File: src/rtl/adc_ltc2308_pkg.sv
// rtl/adc_ltc2308_pkg.sv - shared types, config constants and helpers for the LTC2308 scanner
package adc_ltc2308_pkg;

   typedef enum logic [2:0] {
      ST_IDLE,
      ST_CONV,
      ST_SHIFT,
      ST_GAP,
      ST_HOLD
   } state_t;

   localparam logic CFG_SE  = 1'b1;
   localparam logic CFG_SLP = 1'b0;

   // LTC2308 single-ended addressing interleaves the channel bits as {odd, sel1, sel0}
   function automatic logic [5:0] cfg_word(input logic [2:0] ch, input logic uni);
      return {CFG_SE, ch[0], ch[2], ch[1], uni, CFG_SLP};
   endfunction

   function automatic logic [2:0] lowest_ch(input logic [7:0] mask);
      logic [2:0] r;
      r = 3'd0;
      for (int i = 7; i >= 0; i--) begin
         if (mask[i]) r = 3'(i);
      end
      return r;
   endfunction

endpackage

File: src/rtl/adc_ltc2308_scan_if.sv
// rtl/adc_ltc2308_scan_if.sv - valid/ready sample port of the LTC2308 scanner
interface adc_ltc2308_scan_if;
   logic [11:0] sample_data;
   logic [2:0]  sample_ch;
   logic        sample_last;
   logic        sample_valid;
   logic        sample_ready;

   modport master (
      output sample_data, sample_ch, sample_last, sample_valid,
      input  sample_ready
   );

   modport slave (
      input  sample_data, sample_ch, sample_last, sample_valid,
      output sample_ready
   );
endinterface

File: src/rtl/adc_ltc2308_frame.sv
// rtl/adc_ltc2308_frame.sv - one CONVST + 12-bit SPI exchange with the LTC2308
module adc_ltc2308_frame #(
   parameter int SCK_HALF  = 2,
   parameter int TCONV_CYC = 80,
   parameter int CONVST_W  = 2
) (
   input  logic        clk,
   input  logic        reset_n,
   input  logic        go,
   input  logic [5:0]  cfg,
   input  logic        sdo,
   output logic        convst,
   output logic        sck,
   output logic        sdi,
   output logic [11:0] result,
   output logic        conv_end,
   output logic        done
);
   localparam int CW = $clog2(TCONV_CYC + 2 * SCK_HALF);

   logic          conv_act;
   logic          shift_act;
   logic [CW-1:0] cnt;
   logic [3:0]    bit_idx;
   logic [5:0]    cfg_sr;
   logic [11:0]   shreg;

   assign conv_end = conv_act && (cnt == CW'(TCONV_CYC - 1));
   assign done     = shift_act && (bit_idx == 4'd11) && (cnt == CW'(2 * SCK_HALF - 1));
   assign result   = shreg;

   always_ff @(posedge clk) begin
      if (!reset_n) begin
         conv_act  <= 1'b0;
         shift_act <= 1'b0;
         cnt       <= '0;
         bit_idx   <= '0;
         cfg_sr    <= '0;
         shreg     <= '0;
         convst    <= 1'b0;
         sck       <= 1'b0;
         sdi       <= 1'b0;
      end else if (go) begin
         conv_act  <= 1'b1;
         shift_act <= 1'b0;
         cnt       <= '0;
         convst    <= 1'b1;
         sck       <= 1'b0;
         sdi       <= 1'b0;
      end else if (conv_act) begin
         if (cnt == CW'(CONVST_W - 1)) convst <= 1'b0;
         if (conv_end) begin
            conv_act  <= 1'b0;
            shift_act <= 1'b1;
            cnt       <= '0;
            bit_idx   <= '0;
            cfg_sr    <= {cfg[4:0], 1'b0};
            sdi       <= cfg[5];
         end else begin
            cnt <= cnt + 1'b1;
         end
      end else if (shift_act) begin
         // sdo is taken on the same edge that raises sck; sdi only moves on the falling edge
         if (cnt == CW'(SCK_HALF - 1)) begin
            sck   <= 1'b1;
            shreg <= {shreg[10:0], sdo};
         end
         if (cnt == CW'(2 * SCK_HALF - 1)) begin
            cnt     <= '0;
            sck     <= 1'b0;
            bit_idx <= bit_idx + 4'd1;
            sdi     <= cfg_sr[5];
            cfg_sr  <= {cfg_sr[4:0], 1'b0};
            if (done) shift_act <= 1'b0;
         end else begin
            cnt <= cnt + 1'b1;
         end
      end
   end
endmodule

File: src/rtl/adc_ltc2308_scan.sv
// rtl/adc_ltc2308_scan.sv - LTC2308 channel-mask scanner with sample register and sticky done irq
module adc_ltc2308_scan
   import adc_ltc2308_pkg::*;
#(
   parameter int SCK_HALF  = 2,
   parameter int TCONV_CYC = 80,
   parameter int CONVST_W  = 2,
   parameter int GAP_CYC   = 4
) (
   input  logic               clk,
   input  logic               reset_n,
   input  logic               start,
   input  logic               continuous,
   input  logic [7:0]         ch_mask,
   input  logic               uni,
   adc_ltc2308_scan_if.master sample,
   output logic               scan_done_irq,
   input  logic               irq_clear,
   output logic               busy,
   output logic               adc_convst,
   output logic               adc_sck,
   output logic               adc_sdi,
   input  logic               adc_sdo
);
   localparam int GW = (GAP_CYC > 1) ? $clog2(GAP_CYC) : 1;

   state_t        state, state_nx;
   logic          go, start_scan, conv_end, frame_end, gap_end, load;
   logic [GW-1:0] gap_cnt;
   logic [11:0]   result;
   logic          uni_q;
   logic [2:0]    first_ch, cfg_ch, conv_ch;
   logic [7:0]    cfg_left;
   logic          conv_valid, dummy, scan_over;

   adc_ltc2308_frame #(
      .SCK_HALF (SCK_HALF),
      .TCONV_CYC(TCONV_CYC),
      .CONVST_W (CONVST_W)
   ) u_frame (
      .clk     (clk),
      .reset_n (reset_n),
      .go      (go),
      .cfg     (cfg_word(cfg_ch, uni_q)),
      .sdo     (adc_sdo),
      .convst  (adc_convst),
      .sck     (adc_sck),
      .sdi     (adc_sdi),
      .result  (result),
      .conv_end(conv_end),
      .done    (frame_end)
   );

   assign busy    = (state != ST_IDLE);
   assign gap_end = (state == ST_GAP) && (gap_cnt == GW'(GAP_CYC - 1));
   assign load    = frame_end && conv_valid;

   always_ff @(posedge clk) begin
      if (!reset_n) state <= ST_IDLE;
      else          state <= state_nx;
   end

   always_comb begin
      state_nx   = state;
      go         = 1'b0;
      start_scan = 1'b0;
      case (state)
         ST_IDLE: if (start && ch_mask != 8'd0) begin
            start_scan = 1'b1;
            go         = 1'b1;
            state_nx   = ST_CONV;
         end
         ST_CONV:  if (conv_end)  state_nx = ST_SHIFT;
         ST_SHIFT: if (frame_end) state_nx = ST_GAP;
         ST_GAP: if (gap_end) begin
            if (!scan_over) begin
               if (sample.sample_valid) begin
                  state_nx = ST_HOLD;
               end else begin
                  go       = 1'b1;
                  state_nx = ST_CONV;
               end
            end else if (continuous && ch_mask != 8'd0) begin
               start_scan = 1'b1;
               go         = 1'b1;
               state_nx   = ST_CONV;
            end else begin
               state_nx = ST_IDLE;
            end
         end
         ST_HOLD: if (!sample.sample_valid) begin
            go       = 1'b1;
            state_nx = ST_CONV;
         end
         default: state_nx = ST_IDLE;
      endcase
   end

   // Each frame shifts the config for the next conversion; once the mask is exhausted
   // a dummy config (first channel) is sent so the final channel's result can be read.
   always_ff @(posedge clk) begin
      if (!reset_n) begin
         gap_cnt             <= '0;
         uni_q               <= 1'b0;
         first_ch            <= '0;
         cfg_ch              <= '0;
         conv_ch             <= '0;
         cfg_left            <= '0;
         conv_valid          <= 1'b0;
         dummy               <= 1'b0;
         scan_over           <= 1'b0;
         sample.sample_data  <= '0;
         sample.sample_ch    <= '0;
         sample.sample_last  <= 1'b0;
         sample.sample_valid <= 1'b0;
         scan_done_irq       <= 1'b0;
      end else begin
         gap_cnt <= (state == ST_GAP && !gap_end) ? gap_cnt + 1'b1 : '0;
         if (start_scan) begin
            uni_q      <= uni;
            first_ch   <= lowest_ch(ch_mask);
            cfg_ch     <= lowest_ch(ch_mask);
            cfg_left   <= ch_mask & ~(8'd1 << lowest_ch(ch_mask));
            conv_valid <= 1'b0;
            dummy      <= 1'b0;
            scan_over  <= 1'b0;
         end else if (frame_end) begin
            conv_ch    <= cfg_ch;
            conv_valid <= 1'b1;
            scan_over  <= conv_valid && dummy;
            if (cfg_left != 8'd0) begin
               cfg_ch   <= lowest_ch(cfg_left);
               cfg_left <= cfg_left & ~(8'd1 << lowest_ch(cfg_left));
               dummy    <= 1'b0;
            end else begin
               cfg_ch <= first_ch;
               dummy  <= 1'b1;
            end
         end
         if (load) begin
            sample.sample_data  <= result;
            sample.sample_ch    <= conv_ch;
            sample.sample_last  <= dummy;
            sample.sample_valid <= 1'b1;
         end else if (sample.sample_valid && sample.sample_ready) begin
            sample.sample_valid <= 1'b0;
         end
         if (load && dummy)  scan_done_irq <= 1'b1;
         else if (irq_clear) scan_done_irq <= 1'b0;
      end
   end
endmodule

File: src/flat_wrapper.sv
// flat-port wrapper written by rule: the top's interface ports become plain ports
module adc_ltc2308_scan_flat import adc_ltc2308_pkg::*;
#(
   parameter int SCK_HALF  = 2,
   parameter int TCONV_CYC = 80,
   parameter int CONVST_W  = 2,
   parameter int GAP_CYC   = 4
)
  (clk, reset_n, start, continuous, ch_mask, uni, scan_done_irq, irq_clear, busy, adc_convst, adc_sck, adc_sdi, adc_sdo, sample_sample_data, sample_sample_ch, sample_sample_last, sample_sample_valid, sample_sample_ready);
  adc_ltc2308_scan_if sample_i ();
  input  logic clk;
  input  logic reset_n;
  input  logic start;
  input  logic continuous;
  input  logic [7:0] ch_mask;
  input  logic uni;
  output logic scan_done_irq;
  input  logic irq_clear;
  output logic busy;
  output logic adc_convst;
  output logic adc_sck;
  output logic adc_sdi;
  input  logic adc_sdo;
  output wire logic [$bits(sample_i.sample_data)-1:0] sample_sample_data;
  output wire logic [$bits(sample_i.sample_ch)-1:0] sample_sample_ch;
  output wire logic [$bits(sample_i.sample_last)-1:0] sample_sample_last;
  output wire logic [$bits(sample_i.sample_valid)-1:0] sample_sample_valid;
  input wire logic [$bits(sample_i.sample_ready)-1:0] sample_sample_ready;
  assign sample_sample_data = sample_i.sample_data;
  assign sample_sample_ch = sample_i.sample_ch;
  assign sample_sample_last = sample_i.sample_last;
  assign sample_sample_valid = sample_i.sample_valid;
  assign sample_i.sample_ready = sample_sample_ready;
  adc_ltc2308_scan #(.SCK_HALF(SCK_HALF), .TCONV_CYC(TCONV_CYC), .CONVST_W(CONVST_W), .GAP_CYC(GAP_CYC)) u_core (.clk(clk), .reset_n(reset_n), .start(start), .continuous(continuous), .ch_mask(ch_mask), .uni(uni), .sample(sample_i), .scan_done_irq(scan_done_irq), .irq_clear(irq_clear), .busy(busy), .adc_convst(adc_convst), .adc_sck(adc_sck), .adc_sdi(adc_sdi), .adc_sdo(adc_sdo));
endmodule
File: config.mk
export PLATFORM = ihp-sg13g2
export DESIGN_NAME = adc_ltc2308_scan_flat
export DESIGN_NICKNAME = d
export VERILOG_FILES = /design/src/rtl/adc_ltc2308_pkg.sv /design/src/rtl/adc_ltc2308_scan_if.sv /design/src/rtl/adc_ltc2308_frame.sv /design/src/rtl/adc_ltc2308_scan.sv /design/src/flat_wrapper.sv
export SDC_FILE = /design/constraint.sdc
export NUM_CORES = 1
export LEC_CHECK = 0
export BUFFER_PORTS_ARGS = -buffer_cell sg13g2_buf_2
export CELL_PAD_IN_SITES_DETAIL_PLACEMENT = 1
export CELL_PAD_IN_SITES_GLOBAL_PLACEMENT = 2
export CORE_ASPECT_RATIO = 0.6
export CORE_MARGIN = 30
export CORE_UTILIZATION = 35
export CTS_BUF_LIST = sg13g2_buf_8
export CTS_CLUSTER_SIZE = 6
export DETAILED_ROUTE_END_ITERATION = 6
export PLACE_DENSITY_LB_ADDON = 0.05
export SLEW_MARGIN = 10
export SYNTH_ARGS = -nofsm -noshare
export SYNTH_HDL_FRONTEND = slang
export SYNTH_SLANG_ARGS = --single-unit
export TNS_END_PERCENT = 20
File: constraint.sdc
create_clock -name clk -period 1.4 [get_ports clk]
set_input_delay 0.28 -clock clk [delete_from_list [all_inputs] [get_ports clk]]
set_output_delay 0.28 -clock clk [all_outputs]
set_load 0.03 [all_outputs]
Word level (Yosys, flattened, before mapping)
Cells that the tools add are included.
- input port bits: 16
- output and inout bits: 22
- register bits after elaboration: 78
- eq/ne operators: 15
- shifts and indexed selects: 2
- $add $sub $neg: 3
- reduce and logical (&&, ||, !) cells: 36
- bitwise operators: 8
- mux-type cells: 79
- operators with widths (kind ; count):
    $mux 3 ; 32
    $mux 1 ; 29
    $mux 7 ; 4
    $mux 6 ; 4
    $mux 8 ; 3
    $reduce_bool 2->1 ; 9
    $and 8x8->8 ; 2
    $mux 4 ; 4
    $not 8->8 ; 2
    $reduce_bool 8->1 ; 2
    $shl 1x3->8 const A ; 2
    $pmux 3 s5 ; 1
    $logic_and 1x1->1 ; 11
    $ne 2x1->1 const B ; 5
    $reduce_and 2->1 ; 4
    $reduce_and 4->1 ; 2
    $add 7x1->7 const B ; 1
    $eq 7x1->1 const B ; 1
    $eq 7x2->1 const B ; 1
    $eq 7x7->1 const B ; 1
    $eq 3x2->1 const B ; 2
    $reduce_and 3->1 ; 2
    $reduce_and 5->1 ; 1
    $add 4x1->4 const B ; 1
    other kinds (13) ; 17

Logic depth before layout (Yosys ltp)
Gate-level depths: netlist of the first run.
- depth after elaboration: 18
- depth in mapped cells: 7
- gate-level depth less buffers: 6

Hierarchy
From an unflattened synthesis of the first run, not the netlist that was laid out.
- cells, all modules: 416
- area total of the unflattened synthesis: 7028.9 um2
- modules (own cells, without submodules) (module ; cells each ; times used ; seq. area each (um2) ; area each (um2)):
    adc_ltc2308_scan ; 249 ; 1 ; 2106.5 ; 4066.0
    adc_ltc2308_frame ; 167 ; 1 ; 1616.6 ; 2962.9

Least setup slack after synthesis of the first run
OpenSTA, ideal clock, no wires.
- path type: input -> register
- from: in ch_mask[0]
- to: reg u_core.u_frame.shreg[5] (netlist: u_core.u_frame.result[5])
- required time: 1.274 ns
- slack: -0.020 ns
- arrival time: 1.293 ns
- path buffers: 1
- cell stages on the path: 7
- setup time: 0.126 ns
- cells stage by stage: or4_1 nor4_2 a21oi_2 nor4_2 buf_2 nand2_1 a21oi_1
- longest elaborated chain between the ends: 8
- elaborated cells between the ends (all ways): 10
- classes of those cells: 5 x mux; 1 x bitwise; 4 x reduce/logical
- RTL lines (item ; RTL line ; RTL):
    from (decl) ; flat_wrapper.sv:15 ; input logic [7:0] ch_mask;
    $reduce_bool 8->1 (*) ; adc_ltc2308_scan.sv:68, adc_ltc2308_scan.sv:83 ;
    $logic_and 1x1->1 ; adc_ltc2308_scan.sv:83 ; end else if (continuous && ch_mask != 8'd0) begin
    $mux 1 ; adc_ltc2308_scan.sv:83 ;
    $mux 1 ; adc_ltc2308_scan.sv:76 ; if (!scan_over) begin
    $mux 1 ; adc_ltc2308_scan.sv:75 ; ST_GAP: if (gap_end) begin
    $pmux 1 s3 (*) ; adc_ltc2308_scan.sv:67 ; case (state)
    $not 1->1 (no line) (*) ; n/a ;
    $reduce_and 4->1 (no line) (*) ; n/a ;
    to (signal assigned) ; adc_ltc2308_frame.sv:66 ; shreg <= {shreg[10:0], sdo};
    to (decl) ; adc_ltc2308_frame.sv:26 ; logic [11:0] shreg;
Mark *: on every way between the ends. The rest lies on a longest branch, timed or not.
A chain may end at the register's enable or synchronous reset.

Worst setup path after layout of the first run
- from: reg u_core.u_frame.cnt[5]
- to: reg u_core.u_frame.shreg[1] (netlist: u_core.u_frame.result[1])
- longest elaborated chain between the ends: 2
- RTL lines (item ; RTL line ; RTL):
    from (decl) ; adc_ltc2308_frame.sv:23 ; logic [CW-1:0] cnt;
    from (signal assigned) ; adc_ltc2308_frame.sv:60 ; cnt <= cnt + 1'b1;
    from (signal assigned) ; adc_ltc2308_frame.sv:76 ; cnt <= cnt + 1'b1;
    $eq 7x1->1 ; adc_ltc2308_frame.sv:64 ; if (cnt == CW'(SCK_HALF - 1)) begin
    $reduce_and 4->1 (no line) ; n/a ;
Every way passes these cells.

==> results of run 1 <==
-- cell type report --
| cell class | count | area (um2) | share of cell area |
|---|---|---|---|
| inverter | 14 | 78.0 | 0.00898 |
| clock buffer | 17 | 401 | 0.0462 |
| timing repair buffer | 119 | 1070 | 0.123 |
| clock inverter | 5 | 27.2 | 0.00313 |
| sequential | 75 | 3670 | 0.423 |
| tie | 75 | 544 | 0.0627 |
| multi-input combinational | 311 | 2890 | 0.333 |
-- Yosys cell counts (5+ instances only) --
library cell and count:
a21oi_1 68, and2_1 8, buf_1 15, dfrbpq_1 75, inv_1 13, nand2_1 78, nand2b_1 25, nand3_1 22
nand3b_1 5, nand4_1 6, nor2_1 29, nor3_1 20, o21ai_1 12
-- worst paths after layout --
kind         cells after the start                                  startpoint                                          to
min reg2reg                      2  u_core.sample.sample_data[11]$_SDFFE_PN0P_  u_core.sample.sample_data[11]$_SDFFE_PN0P_
max reg2reg                      7          u_core.u_frame.cnt[5]$_SDFFE_PP0P_       u_core.u_frame.result[1]$_SDFFE_PN0P_
max                              7          u_core.u_frame.cnt[5]$_SDFFE_PP0P_       u_core.u_frame.result[1]$_SDFFE_PN0P_
min                              3                                     adc_sdo       u_core.u_frame.result[0]$_SDFFE_PN0P_
-- per-layer routing --
layer,share of wire,vias up,track usage
Metal1,-,1812,-
Metal2,0.51,1487,0.114
Metal3,0.49,16,0.0907
Metal4,0.0043,0,0
Metal5,0,-,0
-- worst max-delay path, cell delays in order, from the launching register on --
cell      delay [ns]
dfrbpq_1        0.18
or4_1           0.28
or4_1           0.27
nor4_2          0.16
buf_8           0.12
buf_2           0.09
nand2b_1        0.08
a21oi_2         0.05
-- power by group through the flow --
stage          Sequential (mW)  Clock (mW)  Combinational [mW]
3_3_place_gp              2.98           0               0.221
2_1_floorplan             2.98           0               0.125
3_5_place_dp              2.98           0               0.224
6_report                  2.96        1.47               0.233
5_1_grt                   2.96        1.61               0.263
4_1_cts                   2.96        1.52               0.225
-- stage by stage --
stage	area, um2	cells	total power, mW
final	8690	616	4.66
after global placement	8070	582	3.20
after CTS	8500	604	4.70
after detailed placement	8070	582	3.21
after global routing	8690	616	4.83
after floorplan	7250	493	3.10
-- state kept, by name, summed over array words and instances (netlist names), 4 cells and up --
| signal | cells |
|---|---|
| u_core.u_frame.cnt | 7 |
| u_core.cfg_left | 7 |
| u_core.sample.sample_data | 12 |
| u_core.u_frame.result | 12 |
| u_core.u_frame.cfg_sr | 4 |
| u_core.u_frame.bit_idx | 4 |
-- kinds of logic after synthesis --
kind of cell,Yosys count,share of synthesized area
and+or+nand+nor,216,0.280
AOI/OAI and AO/OA,88,0.123
DFF,75,0.548
buffers and inverters,32,0.0319
xor gates and xnor gates,6,0.0130
muxes,1,0.00270
other,1,0.00108
-- cells in the final DEF, fill, tap and decap left out, drive strengths merged --
master  count
nand4       6
a221oi      1
nand3      22
nand3b      5
a21o        4
inv        19
nand2      79
or2         4
nor2b       3
and2        8
or4         4
buf       136
tiehi      75
xnor2       4
dfrbpq     75
a22oi       2
mux2        1
o21ai      12
nor4        7
nor3       21
xor2        2
or3         3
a21oi      69
nor2       29
nand2b     25
-- timing repair --
item	in CTS	in global routing
endpoints found under the setup margin	0	47
setup buffers	0	12
hold endpoints to repair	0	0
resized for setup	0	20
hold buffers	0	0
==> flow_metrics.py, run 1 <==
metrics = {
    "global_route": {
        "grt_pass1_vias": 3594,
        "overflow": 0,
        "grt_max_degree": 17,
        "grt.total_usage": 0.0506,
        "grt_pass1_wl_um": 23300,
        "antenna_found_initial": 0,
    },
    "yosys": {
        "synth_cell_types": 31,
        "yosys-top-cells-area": "dfrbpq_1, a21oi_1, nand2_1, nand2b_1, nor2_1",
        "syn_inst": 419,
        "syn_area_per_cell_um2": 16.0,
        "yosysTopAreaCell": "dfrbpq_1",
        "ys_seq_area_frac": 0.548,
        "synthesis.area_mm2": 0.00671,
        "ys.flop_type": "dfrbpq_1",
        "yosysWarnings": 1,
        "netlist.area_leader.share": 0.548,
        "ys_ff_latch": 75,
    },
    "sta": {
        "worst_slack_ns": 0.0324,
        "drv_fanout": 1,
        "worst_clock_skew_ns": 0.00378,
        "grt_setup_unrepaired": "true",
        "relSlewSlack": 0.887,
        "holdWs_ns": 0.231,
        "worstMarginPinSlew_ns": 0.283,
        "final.min_clock_period_ns": 1.37,
        "max_freq_mhz": 731,
        "fin_crit_sh": 0.977,
        "hold_viol": 0,
        "finalSetupViolations": 0,
        "finalMaxSlewViolations": 0,
        "tns_ns": 0,
    },
    "setup_path": {
        "cp_max_fo": 7,
        "start_kind": "flop",
        "critPathRequiredTime_ns": 1.51,
        "critPathKind": "reg -> reg",
        "end_kind": "flop",
        "r2r_slack_ns": 0.03,
        "worstPathArrival_ns": 1.48,
    },
    "pwr": {
        "p_int_mw": 3.92,
        "p_sw_frac": 0.160,
        "p_seq_frac": 0.634,
        "p_comb_frac": 0.050,
        "p_leak_nw": 615,
        "power_density_mw_per_mm2": 537,
        "p_switching_mw": 0.747,
        "peakVddDrop_mv": 7.05,
        "share_clk_of_total_power": 0.316,
    },
    "placement": {
        "place_congestion": 0.480,
        "numPortBuffers": 37,
        "dpl.hpwl_um": 11900,
        "preCtsSetupSlack_ns": -0.151,
    },
    "outcome": {
        "outcome": "finished, violations left",
        "violations": "fanout limit",
    },
    "clock_tree": {
        "cts_num_sinks": 75,
        "numCtsBuffers": 17,
        "cts_tree": "done",
        "cts_buffer_depth": 2,
        "cts-root-buf": "buf_8",
        "clock_latency_ns": 0.23,
        "clkTransAtPathRegs_ns": 0.03,
        "cts_max_level": 4,
    },
    "detailed_routing": {
        "metal4_length_um": 64,
        "drt_pass1_iterations": 4,
        "metal2Wirelength_um": 7610,
        "drt-initial-drc-count": 143,
        "ant_nets": 0,
        "wl_per_cell_um": 24.2,
        "via_per_inst": 5.38,
        "drc": 0,
        "route.metal3.wl_um": 7250,
        "vias": 3315,
        "wl_um": 14900,
    },
    "floorplan": {
        "die_width_um": 239,
        "dieHeight_um": 167,
        "design.core.area_mm2": 0.0188,
        "num_rows": 28,
        "initial_utilization": 0.356,
        "tap_cells": 0,
        "num_io_pins": 38,
        "dieArea_mm2": 0.0399,
    },
    "hold_path": {
        "hold_path_class": "in -> reg",
    },
    "final_layout": {
        "drive_above_1_share": 0.166,
        "insertedDiodeCount": 0,
        "final_net_count": 629,
        "syn_to_final_growth_pct": 29.5,
        "final_core_util": 0.461,
        "num-fill-cells": 1339,
    },
    "job": {
        "drv_cap": 0,
    },
}
Power figures use the tool's default switching activity.
==> inputs of run 2 (changes only) <==
CELL_PAD_IN_SITES_DETAIL_PLACEMENT = unset   (was 1)
CELL_PAD_IN_SITES_GLOBAL_PLACEMENT = unset   (was 2)
==> flow_metrics.py, run 2 (synthesized netlist as in run 1, its figures left out) <==
metrics = {
    "pwr": {
        "peakVddDrop_mv": 8.48,
        "p_leak_nw": 678,
        "power_density_mw_per_mm2": 542,
    },
    "sta": {
        "relSlewSlack": 0.900,
        "max_freq_mhz": 726,
        "drv_fanout": 1,
        "worst_clock_skew_ns": 0.00420,
        "holdWs_ns": 0.228,
        "finalMaxSlewViolations": 0,
        "final.min_clock_period_ns": 1.38,
        "hold_viol": 0,
        "fin_crit_sh": 0.983,
        "grt_setup_unrepaired": "true",
        "worst_slack_ns": 0.0232,
        "finalSetupViolations": 0,
        "worstMarginPinSlew_ns": 0.252,
    },
    "placement": {
        "dpl.hpwl_um": 11100,
        "place_congestion": 0.486,
        "post_dp_cell_area_mm2": 0.00801,
        "preCtsSetupSlack_ns": -0.0817,
        "numPortBuffers": 37,
    },
    "floorplan": {
        "initial_utilization": 0.356,
        "dieArea_mm2": 0.0399,
        "design.core.area_mm2": 0.0188,
        "num_io_pins": 38,
        "dieHeight_um": 167,
        "num_rows": 28,
        "die_width_um": 239,
        "tap_cells": 0,
    },
    "global_route": {
        "metal3_usage": 0.0947,
        "grt_pass1_wl_um": 22100,
        "antenna_found_initial": 0,
        "grt.total_usage": 0.0481,
        "grtUsagemetal4": 0,
        "grt_max_degree": 17,
        "top_usage_layer": "Metal2",
        "grt_pass1_vias": 3514,
        "use_metal2": 0.0975,
        "overflow": 0,
    },
    "final_layout": {
        "final_net_count": 616,
        "final_core_util": 0.455,
        "syn_to_final_growth_pct": 27.8,
        "drive_above_1_share": 0.156,
        "final_area_mm2": 0.00858,
        "insertedDiodeCount": 0,
        "final_common_cell": "tiehi",
        "final_cell_mix": "tiehi, nand2_1, dfrbpq_1, a21oi_1, buf_2",
    },
    "clock_tree": {
        "clock_latency_ns": 0.23,
        "hold_buffers": 0,
        "cts-root-buf": "buf_8",
        "cts_max_level": 4,
        "cts_tree": "done",
        "clkTransAtPathRegs_ns": 0.03,
        "numCtsBuffers": 17,
        "cts_num_sinks": 75,
        "cts_buffer_depth": 2,
    },
    "setup_path": {
        "cp_max_fo": 5,
        "start_kind": "flop",
        "r2r_cells": 8,
        "cp_cell_sequence": "or4_1 > buf_1 > nor4_2 > buf_1 > nand2_2 > nor3_2 > buf_2 > a21o_1",
        "crit_slowest_cell": "or4_1",
        "critPathKind": "reg -> reg",
        "r2r_end": "u_core.u_frame.bit_idx[3]$_SDFFE_PN0P_",
        "end_kind": "flop",
        "worstPathArrival_ns": 1.49,
        "critPathRequiredTime_ns": 1.51,
        "r2r_slack_ns": 0.02,
        "crit_path_start": "u_core.u_frame.cnt[5]$_SDFFE_PP0P_",
        "cpMostUsedCell": "buf_1",
        "r2r_start": "u_core.u_frame.cnt[5]$_SDFFE_PP0P_",
        "worst-path-stages": 8,
        "worst-path-buf-inv": 3,
        "critPathTopFamily": "simple AND/OR/NAND/NOR gates",
        "setup.worst_path.end": "u_core.u_frame.bit_idx[3]$_SDFFE_PN0P_",
        "critPathMaxStageDelay_ns": 0.29,
    },
    "outcome": {
        "outcome": "finished, violations left",
        "violations": "fanout limit",
    },
    "detailed_routing": {
        "vias": 3206,
        "drt_pass1_iterations": 4,
        "wl_um": 13900,
        "ant_nets": 0,
        "wl_per_cell_um": 23.0,
        "via_per_inst": 5.32,
        "drc": 0,
        "drt-initial-drc-count": 168,
    },
    "job": {
        "drv_cap": 0,
    },
    "hold_path": {
        "hold_depth": 3,
        "hold_path_class": "in -> reg",
    },
}
[run 2: worst min-delay path, stage by stage]
cell,delay [ns]
buf_2,0.06
nand2_1,0.03
a21oi_1,0.05
[run 2: report_power, final]
part | switching, mW | internal [mW] | total [mW]
Sequential | 0.0191 | 2.94 | 2.96
Clock | 0.583 | 0.893 | 1.48
Combinational | 0.139 | 0.0784 | 0.218
Total | 0.741 | 3.91 | 4.65
[run 2: worst min path at each step]
stage / startpoint / end / slack (ns)
6_report: adc_sdo / u_core.u_frame.result[0]$_SDFFE_PN0P_ / 0.23
5_1_grt: adc_sdo / u_core.u_frame.result[0]$_SDFFE_PN0P_ / 0.21
4_1_cts: adc_sdo / u_core.u_frame.result[0]$_SDFFE_PN0P_ / 0.23
3_5_place_dp: u_core.conv_ch[2]$_SDFFE_PN0P_ / u_core.sample.sample_ch[2]$_SDFFE_PN0P_ / 0.29
3_3_place_gp: u_core.conv_ch[2]$_SDFFE_PN0P_ / u_core.sample.sample_ch[2]$_SDFFE_PN0P_ / 0.28
2_1_floorplan: u_core.conv_ch[0]$_SDFFE_PN0P_ / u_core.sample.sample_ch[0]$_SDFFE_PN0P_ / 0.27
[run 2: per-layer routing]
layer | routed length, um | up-vias
Metal5 | 0 | -
Metal4 | 111 | 0
Metal3 | 7410 | 20
Metal2 | 6340 | 1410
Metal1 | - | 1776
[run 2: area by class of cell]
cell class / count / area (um2)
multi-input cells: 311 / 2880
tie cells: 75 / 544
inverters: 14 / 78.0
clock inverters: 5 / 27.2
flip-flops and latches: 75 / 3680
clock buffers: 17 / 401
repair buffers: 106 / 969
fillers: 1136 / 10300
[run 2: per-stage QoR]
stage	power, mW	std cells	TNS, ns
2_1_floorplan	3.10	493	0
3_3_place_gp	3.20	573	-0.311
3_5_place_dp	3.20	573	-0.747
4_1_cts	4.68	595	0
5_1_grt	4.80	603	-0.463
6_report	4.65	603	0
[run 2: timing repair]
action / in CTS / in global routing
setup endpoints to repair: 1 / 40
gates resized for setup: 1 / 14
setup buffers: 0 / 8
pin swaps: 0 / 12
